$ cat src/rtl/sobel_scan_ctrl.sv
// Raster-scan controller for a 4-phase Sobel stage: drives pixel addresses, captures
// edge magnitudes and writes them (border-zeroed, optionally binarized) one column behind.
module sobel_scan_ctrl #(
    parameter int unsigned IMG_W   = 224,
    parameter int unsigned IMG_H   = 224,
    parameter int unsigned PIX_CYC = 4,
    parameter int unsigned THRESH  = 0
) (
    input  logic        fclk,
    input  logic        reset,
    input  logic        start,
    output logic [15:0] saddr,
    input  logic [7:0]  sdata,
    output logic [15:0] waddr,
    output logic [7:0]  wdata,
    output logic        we,
    output logic        busy,
    output logic        done
);

    localparam int unsigned PhW = (PIX_CYC > 1) ? $clog2(PIX_CYC) : 1;
    localparam int unsigned XW  = (IMG_W > 1) ? $clog2(IMG_W) : 1;
    localparam int unsigned YW  = (IMG_H > 1) ? $clog2(IMG_H) : 1;

    localparam logic [PhW-1:0] PhLast = PhW'(PIX_CYC - 1);
    localparam logic [XW-1:0]  XLast  = XW'(IMG_W - 1);
    localparam logic [YW-1:0]  YLast  = YW'(IMG_H - 1);
    localparam logic [8:0]     Thr    = (THRESH > 255) ? 9'd256 : 9'(THRESH);

    typedef enum logic [2:0] {
        StIdle,
        StScan,
        StFlush0,
        StFlush1,
        StFin
    } state_e;

    state_e         state_q, state_d;
    logic [15:0]    p_q, p_d;
    logic [PhW-1:0] phase_q, phase_d;
    logic [XW-1:0]  x_q, x_d;
    logic [YW-1:0]  y_q, y_d;
    logic           we_q, we_d;
    logic [15:0]    waddr_q, waddr_d;
    logic [7:0]     wdata_q, wdata_d;

    logic           prev_border;
    logic           last_pix;
    logic [7:0]     pix_val;

    always_ff @(posedge fclk) begin
        if (reset) begin
            state_q <= StIdle;
            p_q     <= '0;
            phase_q <= '0;
            x_q     <= '0;
            y_q     <= '0;
            we_q    <= 1'b0;
            waddr_q <= '0;
            wdata_q <= '0;
        end else begin
            state_q <= state_d;
            p_q     <= p_d;
            phase_q <= phase_d;
            x_q     <= x_d;
            y_q     <= y_d;
            we_q    <= we_d;
            waddr_q <= waddr_d;
            wdata_q <= wdata_d;
        end
    end

    // The write target is pixel p-1: at x=0 it is the previous row's last column,
    // at x=1 it is column 0, otherwise it shares row y with p.
    always_comb begin
        prev_border = (x_q <= XW'(1)) || (y_q == '0) || (y_q == YLast);
        last_pix    = (x_q == XLast) && (y_q == YLast);
        if (prev_border) begin
            pix_val = 8'h00;
        end else if (THRESH == 0) begin
            pix_val = sdata;
        end else begin
            pix_val = ({1'b0, sdata} >= Thr) ? 8'hFF : 8'h00;
        end
    end

    always_comb begin
        state_d = state_q;
        p_d     = p_q;
        phase_d = phase_q;
        x_d     = x_q;
        y_d     = y_q;
        we_d    = 1'b0;
        waddr_d = waddr_q;
        wdata_d = wdata_q;

        case (state_q)
            StIdle: begin
                if (start) begin
                    state_d = StScan;
                    p_d     = '0;
                    phase_d = '0;
                    x_d     = '0;
                    y_d     = '0;
                end
            end
            StScan: begin
                if (phase_q == PhLast) begin
                    phase_d = '0;
                    p_d     = p_q + 16'd1;
                    if (x_q == XLast) begin
                        x_d = '0;
                        y_d = y_q + YW'(1);
                    end else begin
                        x_d = x_q + XW'(1);
                    end
                    // Pixel 0's capture has no left neighbour to write back.
                    if (p_q != 16'd0) begin
                        we_d    = 1'b1;
                        waddr_d = p_q - 16'd1;
                        wdata_d = pix_val;
                    end
                    if (last_pix) begin
                        state_d = StFlush0;
                        x_d     = '0;
                        y_d     = '0;
                    end
                end else begin
                    phase_d = phase_q + PhW'(1);
                end
            end
            StFlush0: begin
                // p_q now equals N, so this targets the final (border) pixel.
                state_d = StFlush1;
                we_d    = 1'b1;
                waddr_d = p_q - 16'd1;
                wdata_d = 8'h00;
            end
            StFlush1: begin
                state_d = StFin;
            end
            StFin: begin
                state_d = StIdle;
            end
            default: begin
                state_d = StIdle;
            end
        endcase
    end

    always_comb begin
        saddr = (state_q == StScan) ? p_q : 16'd0;
        busy  = (state_q == StScan) || (state_q == StFlush0) || (state_q == StFlush1);
        done  = (state_q == StFin);
        we    = we_q;
        waddr = waddr_q;
        wdata = wdata_q;
    end

endmodule
$ cat config.mk
export PLATFORM = ihp-sg13g2
export DESIGN_NAME = sobel_scan_ctrl
export DESIGN_NICKNAME = d
export VERILOG_FILES = /design/src/rtl/sobel_scan_ctrl.sv
export SDC_FILE = /design/constraint.sdc
export NUM_CORES = 1
export LEC_CHECK = 0
export ABC_CLOCK_PERIOD_IN_PS = 1300
export BUFFER_PORTS_ARGS = -buffer_cell sg13g2_buf_2
export CORE_MARGIN = 24
export CORE_UTILIZATION = 52
export CTS_CLUSTER_SIZE = 6
export DETAILED_ROUTE_END_ITERATION = 10
export GPL_TIMING_DRIVEN = 0
export PLACE_DENSITY_LB_ADDON = 0.05
export SYNTH_ARGS = -nofsm -noshare
export SYNTH_HDL_FRONTEND = slang
export SYNTH_SLANG_ARGS = --single-unit
$ cat constraint.sdc
create_clock -name fclk -period 1.3 [get_ports fclk]
set_input_delay 0.065 -clock fclk [delete_from_list [all_inputs] [get_ports fclk]]
set_output_delay 0.065 -clock fclk [all_outputs]
set_load 0.02 [all_outputs]
==> results of run 1 <==
[critical path: cells and delay by family, from the launching register on]
family | cells | cell delay, ps
buffers and inverters | 3 | 330
AOI/OAI and AO/OA | 1 | 70
and+or+nand+nor | 4 | 590
DFF | 1 | 220
[cell families (layout without fill, tap and decap cells)]
kind of cell,after synthesis,in the layout
buffers and inverters,37,200
AND/OR/NAND/NOR,200,200
other,1,62
AO/OA/AOI/OAI,81,81
multiplexers,4,4
flip-flops,62,62
XOR/XNOR,21,21
[power breakdown]
group | switching [W] | internal, W
clock | 0.000526 | 0.000930
sequential | 0.00000989 | 0.00260
combinational | 0.000121 | 0.000107
total | 0.000657 | 0.00363
[cell usage in the layout (no fill, tap or decap), types with 15 or more instances in the layout]
master    count
a21oi_1      20
nor2_1       34
buf_2        64
buf_1        65
nand3_1      25
buf_8        41
dfrbpq_2     19
o21ai_1      32
nand4_1      17
and2_1       20
xor2_1       15
nand2_1      19
tiehi        62
dfrbpq_1     43
[area by class of cell]
cell class	instances	area, um^2
clock inverter	2	10.89
sequential	62	3072
clock buffer	17	391.9
inverter	10	56.25
fill	453	2433
multi-input combinational	306	3293
timing repair buffer	150	1755
buffer	21	274.0
tie	62	450.0
[cells in the mapped netlist (all sizes together)]
| library cell | number |
|---|---|
| and2 | 21 |
| a22oi | 1 |
| nand4 | 17 |
| nor2 | 41 |
| inv | 10 |
| nor3 | 19 |
| a21o | 11 |
| tiehi | 1 |
| xor2 | 15 |
| nand2b | 9 |
| mux2 | 4 |
| or3 | 2 |
| or2 | 4 |
| nor4 | 14 |
| and3 | 5 |
| and4 | 10 |
| nand3b | 4 |
| buf | 27 |
| xnor2 | 6 |
| nand2 | 22 |
| nor2b | 7 |
| nand3 | 25 |
| a21oi | 27 |
| o21ai | 32 |
| dfrbpq | 62 |
| a221oi | 10 |
[repair_timing]
| item | 4_1_cts | 5_1_grt |
|---|---|---|
| hold endpoints to repair | 9 | 0 |
| hold buffers | 9 | 0 |
| endpoints found under the setup margin | 73 | 70 |
| resized for setup | 65 | 73 |
| pin swaps | 25 | 41 |
| setup buffers | 39 | 27 |
[state kept, by name (all words and copies together) (netlist names)]
signal,cells
waddr,16
state_q,3
x_q,8
we,1
y_q,8
p_q,16
wdata,8
phase_q,2
[routing by layer]
layer   track usage (%)  routed length (um)  vias up
Metal5                0                  44        -
Metal1                -                   -     1890
Metal3            12.27                6565      195
Metal4                0                 885        9
Metal2            20.21                7998     1705
[worst max path at each step]
stage	to	slack, ps	from	cells past startpoint
floorplan	y_q[0]	4	x_q[1]	5
global placement	y_q[0]	-290	x_q[1]	5
detailed placement	waddr[1]	-570	p_q[2]	11
CTS	waddr[12]	-30	p_q[2]	7
global route	waddr[8]	-150	p_q[2]	8
finish	p_q[15]	-30	p_q[2]	8
[per-stage QoR]
stage / utilization (%) / worst slack, ps
after global routing: 79.27 / -153.6
after floorplan: - / 3.583
after global placement: 62.72 / -291.7
final: 79.27 / -27.58
after CTS: 74.03 / -27.29
after detailed placement: 64.39 / -569.9
==> impl_metrics.yaml, run 1 <==
synthesis:
  syn_area_um2: 6447
  synth_area_leader_cell: "dfrbpq_1"
  synth_top_cell_area_share_pct: 47.12
  synthMuxAreaShare_pct: 1.126
  synth_comb_area_leader: "simple AND/OR/NAND/NOR gates"
  synth_cell_types: 32
  synth_compound_area_share_pct: 12.97
  ys_warn_count: 1
  yosysSeqAreaShare_pct: 47.12
  ys_ff_latch: 62
  syn_avg_cell_area_um2: 15.88
  synthSimpleGateAreaFrac_pct: 29.27
  synth_xor_area_share_pct: 4.728
  synth.top_cells.by_area: "dfrbpq_1 (47%), nor2_1 (4.6%), o21ai_1 (4.5%), a21oi_1 (3.7%), nand3_1 (3.5%)"
  synthCells: 406
detailed_routing:
  via_per_inst: 6.030
  drt-total-wl_um: 15490
  dr.pass1.iters: 5
  wl_per_cell_um: 24.59
  drtIter0Drc: 311
  vias: 3799
  ant_nets: 0
  drc_errors: 0
timing:
  fin_setup_tns_ps: -135.2
  min_period_ps: 1328
  maxSlewViolCount: 0
  setup_ws_ps: -27.58
  fin_crit_sh_pct: 102.1
  worstMarginPinSlew_ps: 250.7
  hold_viol: 0
  setup_viol: 10
  drv_fanout: 1
  clock.fmax_ghz: 0.7532
  slew_headroom_pct: 90.00
  rsz0062_at_grt: "true"
  whs_ps: 97.45
  fin_skew_ps: 6.229
placed_design:
  placement.io_buffers: 52
  gp_congestion: 0.5148
  dpl.hpwl_um: 10540
  placed_area_um2: 7557
  dp_cells: 546
worst_setup_path:
  rr_endpoint: "p_q[15]"
  crit_slowest_cell: "dfrbpq_2"
  reg2reg_from: "p_q[2]"
  critPathCaptureType: "flop"
  r2r_cells: 8
  worstPathRequired_ps: 1500
  crit_arrival_ps: 1530
  worst_setup_path_start_kind: "flop"
  cp_max_fo: 3
  reg2reg_slack_ps: -30
  max_stage_delay_ps: 220
  critPathKind: "reg2reg"
  path_cells: "buf_1 > nand4_1 > nor4_2 > buf_2 > nand4_1 > buf_2 > or3_1 > a21oi_2"
floorplanning:
  die_width_um: 159.3
  tap_cells: 0
  die_h_um: 159.3
  fp-row-count: 28
  fp.coreArea_um2: 11740
  top_level_ports: 54
  dieArea_um2: 25390
  initial_core_util_pct: 54.93
clocking:
  clk_latency_ps: 330
  cts_buffers: 17
  clock_path_buffers: 2
  root_buffer: "buf_4"
  clkSinkCount: 62
  cts.clk_slew.worst_paths_ps: 30
  cts_tree: "done"
  htree_levels: 4
grt:
  antenna_found_initial: 0
  grt_pass1_vias: 3663
  track_usage_pct: 7.895
  grt_max_degree: 17
  grt-ovfl-total: 0
  grt_pass1_wl_um: 23310
finish:
  nNetsFinal: 641
  drive_gt1_share_pct: 27.14
  synthToLayoutAreaGrowth_pct: 44.30
  final_cells: 630
  n_antenna_cell: 0
  final_area_um2: 9302
status:
  outcome: "finished with violations"
  violations: "max-fanout violations, negative setup slack"
power:
  power_density_nw_per_um2: 461.0
  p_leak_nw: 233.7
  power_w: 0.004288
  vdd_drop_max_mv: 4.852
min_path:
  hold_start: "reset"
  min_path_type: "in2reg"
  hold_depth: 3
  whs_endpoint: "state_q[2]"
job:
  cap_violations: 0
Note: power is estimated with default switching activity, not from simulation.
==> run 2, diff against run 1 <==
Settings changed: RECOVER_POWER set to 50.
==> run 2 against run 1 <==
The run still ends with max-fanout violations, negative setup slack unresolved; design area decreased by 0.70%; via count about the same; worst setup slack got worse by 9.0 ps; critical path depth unchanged; core utilization decreased by 0.56 points; combinational power about the same; routed wire length decreased by 0.52%; clock power about the same; die area unchanged; final cell count unchanged; clock skew about the same; non-clock buffer count unchanged; critical path type unchanged; largest cell class unchanged.
==> impl_metrics.yaml, run 2 (synthesis results as in run 1) <==
status:
  outcome: "finished with violations"
  violations: "max-fanout violations, negative setup slack"
floorplanning:
  fp-row-count: 28
  initial_core_util_pct: 54.93
  dieArea_um2: 25390
  die_h_um: 159.3
  tap_cells: 0
  fp.coreArea_um2: 11740
  die_width_um: 159.3
  top_level_ports: 54
timing:
  clock.fmax_ghz: 0.7482
  hold_viol: 0
  worstMarginPinSlew_ps: 253.9
  slew_headroom_pct: 89.87
  fin_setup_tns_ps: -55.08
  rsz0062_at_grt: "true"
  fin_skew_ps: 6.289
  min_period_ps: 1337
  fin_crit_sh_pct: 102.8
  setup_ws_ps: -36.55
  drv_fanout: 1
  maxSlewViolCount: 0
  setup_viol: 4
placed_design:
  dpl.hpwl_um: 10540
  placement.io_buffers: 52
  dp_cells: 546
  gp_congestion: 0.5148
min_path:
  whs_endpoint: "state_q[2]"
  hold_depth: 3
  hold_start: "reset"
  min_path_type: "in2reg"
worst_setup_path:
  worstPathRequired_ps: 1500
  cp_max_fo: 4
  critPathCaptureType: "flop"
  critPathKind: "reg2reg"
  r2r_cells: 8
  rr_endpoint: "waddr[8]"
  crit_arrival_ps: 1540
  reg2reg_from: "p_q[2]"
  worst_setup_path_start_kind: "flop"
  reg2reg_slack_ps: -40
clocking:
  clk_latency_ps: 330
  clkSinkCount: 62
  cts_buffers: 17
  htree_levels: 4
  cts_tree: "done"
  cts.clk_slew.worst_paths_ps: 30
  root_buffer: "buf_4"
  clock_path_buffers: 2
finish:
  drive_gt1_share_pct: 22.86
  final_cells: 630
  n_antenna_cell: 0
  layout_common_cells: "buf_1 (91), tiehi (62), dfrbpq_1 (43)"
  nNetsFinal: 641
  final_common_cell: "buf_1"
  synthToLayoutAreaGrowth_pct: 43.29
detailed_routing:
  vias: 3797
  drc_errors: 0
  via_per_inst: 6.027
  ant_nets: 0
  wl_per_cell_um: 24.47
  drt-total-wl_um: 15410
  dr.pass1.iters: 5
  drtIter0Drc: 298
power:
  p_leak_nw: 233.9
  power_density_nw_per_um2: 463.7
  vdd_drop_max_mv: 7.029
grt:
  grt_pass1_wl_um: 23310
  grt-ovfl-total: 0
  antenna_found_initial: 0
  track_usage_pct: 7.895
  grt_max_degree: 17
  grt_pass1_vias: 3663
job:
  cap_violations: 0
[run 2: cell count changes in the layout (fill, tap and decap cells not counted)]
cell | before | now
nor2_2 | 7 | 6
buf_8 | 41 | 40
buf_1 | 65 | 91
buf_2 | 64 | 39
nor2_1 | 34 | 35
[run 2: worst max-delay path: stages (launching register included)]
cell and delay [ps]:
dfrbpq_2 210, buf_16 80, nor4_2 140, buf_2 140
nand3b_1 110, nand3b_1 180, buf_1 110, a221oi_1 140
nand2b_1 110
[run 2: what timing repair did]
action                                  CTS  global route
setup buffers                            39            27
gates resized for setup                  65            73
endpoints found under the hold margin     9             0
endpoints found under the setup margin   73            70
hold buffers                              9             0
pin swaps                                25            41
[run 2: where the power goes]
| part | switching [W] | internal (W) |
|---|---|---|
| sequential | 0.00000976 | 0.00260 |
| clock | 0.000522 | 0.000929 |
| combinational | 0.000120 | 0.000107 |
| total | 0.000652 | 0.00363 |
[run 2: stage by stage]
| stage | utilization (%) | area [um^2] | setup slack (ps) | total power, W | hold WS (ps) |
|---|---|---|---|---|---|
| floorplan | - | 6889 | 3.583 | 0.002709 | 189.2 |
| global placement | 62.72 | 7361 | -291.7 | 0.002747 | 253.1 |
| detailed placement | 64.39 | 7557 | -569.9 | 0.002760 | 253.8 |
| CTS | 74.03 | 8687 | -27.29 | 0.004251 | 84.08 |
| global route | 78.71 | 9237 | -153.6 | 0.004408 | 124.3 |
| finish | 78.71 | 9237 | -36.55 | 0.004283 | 120.9 |
[run 2: worst max path at each step]
stage                      start  slack (ps)  cells after the start         to
final                     p_q[2]         -40                      8   waddr[8]
after global routing      p_q[2]        -150                      8   waddr[8]
after CTS                 p_q[2]         -30                      7  waddr[12]
after detailed placement  p_q[2]        -570                     11   waddr[1]
after global placement    x_q[1]        -290                      5     y_q[0]
after floorplan           x_q[1]           4                      5     y_q[0]
[run 2: metal layers]
| metal | up-vias | GRT usage, % | routed length, um | share of wire (%) |
|---|---|---|---|---|
| Metal1 | 1890 | - | - | - |
| Metal2 | 1716 | 20.21 | 7834 | 51 |
| Metal3 | 188 | 12.27 | 6605 | 43 |
| Metal4 | 3 | 0 | 954 | 6.2 |
| Metal5 | - | 0 | 18 | 0.12 |
[run 2: final cells by class]
type,count,area (um^2)
multi-input cells,306,3290
flip-flops and latches,62,3072
fillers,462,2498
repair buffers,150,1693
tie cells,62,450.0
clock buffers,17,391.9
plain buffers,21,274.0
inverters,10,56.25
clock inverters,2,10.89
==> run 3, diff against run 2 <==
Settings changed: ABC_CLOCK_PERIOD_IN_PS 1300 to 1600, CORE_UTILIZATION 52 to 60.
Clock period 1.3 ns to 1.6 ns, I/O delays scaled along.
==> run 3 against run 2 <==
The flow finishes with violations (max-fanout violations); largest cell class unchanged; worst setup slack improved by 140 ps; critical path type unchanged; clock-buffer cell count did not move; clock skew fell by 2.8 ps; sequential power fell by 19%; sequential share of layout area rose by 3.6 points; core utilization rose by 2.5 points; highest routed layer unchanged.
==> impl_metrics.yaml, run 3 (synthesis results as in run 1) <==
status:
  outcome: "finished with violations"
  violations: "max-fanout violations"
detailed_routing:
  wl_per_cell_um: 24.53
  drt-total-wl_um: 14350
  via_per_inst: 6.116
  drtIter0Drc: 331
  drc_errors: 0
  dr.pass1.iters: 4
  vias: 3578
  ant_nets: 0
placed_design:
  placement.io_buffers: 52
  dpl.hpwl_um: 10590
  gp_congestion: 0.4956
  dp_cells: 546
  pre_cts_slack_ps: -264.5
timing:
  hold_viol: 0
  fin_crit_sh_pct: 93.69
  min_period_ps: 1499
  clock.fmax_ghz: 0.6671
  whs_ps: 33.05
  worstMarginPinSlew_ps: 280.7
  slew_headroom_pct: 88.81
  drv_fanout: 1
  maxSlewViolCount: 0
  fin_skew_ps: 3.475
  fin_setup_tns_ps: 0
  setup_viol: 0
  setup_ws_ps: 101.0
worst_setup_path:
  critPathKind: "reg2reg"
  crit_slowest_cell: "dfrbpq_1"
  cp_top_family: "buffers and inverters"
  worst_setup_path_start_kind: "flop"
  worstSetupPathDepth: 11
  crit_arrival_ps: 1690
  max_stage_delay_ps: 170
  worstPathRequired_ps: 1790
  cp_max_fo: 8
  critPathCaptureType: "flop"
  path_cells: "buf_2 > buf_4 > nor4_2 > and2_2 > a21o_1 > buf_2 > buf_8 > buf_2 > buf_4 > a21oi_1 > nor3_1"
  cp_common_cell: "buf_2"
  r2r_cells: 11
  worst-path-buf-inv: 6
clocking:
  clock_path_buffers: 2
  cts_tree: "done"
  root_buffer: "buf_4"
  clkSinkCount: 62
  clk_latency_ps: 330
  cts.clk_slew.worst_paths_ps: 30
  htree_levels: 4
  cts_buffers: 17
grt:
  grt_max_degree: 17
  grt-ovfl-total: 0
  track_usage_pct: 8.581
  grt_pass1_vias: 3479
  grt_pass1_wl_um: 22750
  antenna_found_initial: 0
finish:
  final_core_util_pct: 81.23
  final_cells: 585
  layout_common_cells: "buf_1 (69), dfrbpq_1 (62), tiehi (62)"
  multi_input_area_um2: 3153
  final_common_cell: "buf_1"
  n_antenna_cell: 0
  final.fill_count: 418
  synthToLayoutAreaGrowth_pct: 27.81
  regArea_um2: 3037
  nNetsFinal: 596
  drive_gt1_share_pct: 13.68
floorplanning:
  fp-row-count: 26
  die_width_um: 151.7
  fp.coreArea_um2: 10140
  top_level_ports: 54
  die_h_um: 151.7
  dieArea_um2: 23000
  initial_core_util_pct: 63.56
  tap_cells: 0
power:
  power_density_nw_per_um2: 416.3
  p_leak_nw: 172.4
  vdd_drop_max_mv: 6.643
min_path:
  hold_depth: 3
  min_path_type: "in2reg"
job:
  cap_violations: 0
[run 3: changes by cell type in the layout (fill, tap and decap cells not counted), sizes merged]
cell	before	now
buf	179	135
dlygate4sd3	9	8
[run 3: cell type report]
type,instances,share of cell area (%)
tie cells,62,5.461
clock inverters,2,0.1321
clock buffers,17,4.757
multi-input cells,306,38.27
plain buffers,26,2.929
inverters,10,0.6606
flip-flops and latches,62,36.86
repair buffers,100,10.92
[run 3: worst min-delay path, cell delays in order]
cell     delay [ps]
buf_2            80
o21ai_1          90
a21oi_1          70
[run 3: power by group]
part | total (W) | internal (W) | switching (W)
Combinational | 0.000134 | 0.0000465 | 0.0000873
Clock | 0.00118 | 0.000756 | 0.000428
Sequential | 0.00211 | 0.00210 | 0.00000699
[run 3: stage by stage]
step	area, um^2	power (W)
after floorplan	6889	0.002201
after global placement	7361	0.002230
final	8239	0.003430
after global routing	8239	0.003537
after detailed placement	7557	0.002243
after CTS	8156	0.003437
[run 3: final timing paths]
check / startpoint / to / slack [ps]
max reg2reg: p_q[10] / waddr[2] / 100
max: p_q[10] / waddr[2] / 100
min reg2reg: waddr[0] / waddr[0] / 300
min: start / state_q[0] / 30
[run 3: metal layers]
metal,up-vias,global-route usage (%),routed length (um),part of all wire [%]
Metal2,1633,22.68,7585,53
Metal3,140,12.51,5918,41
Metal1,1801,-,-,-
Metal4,4,0.3284,808,5.6
Metal5,-,0,36,0.25
[run 3: what timing repair did]
action,in CTS,in global routing
endpoints found under the hold margin,8,0
resized for setup,11,15
hold buffers,8,0
pin swaps,5,11
setup buffers,3,10
setup endpoints to repair,33,48
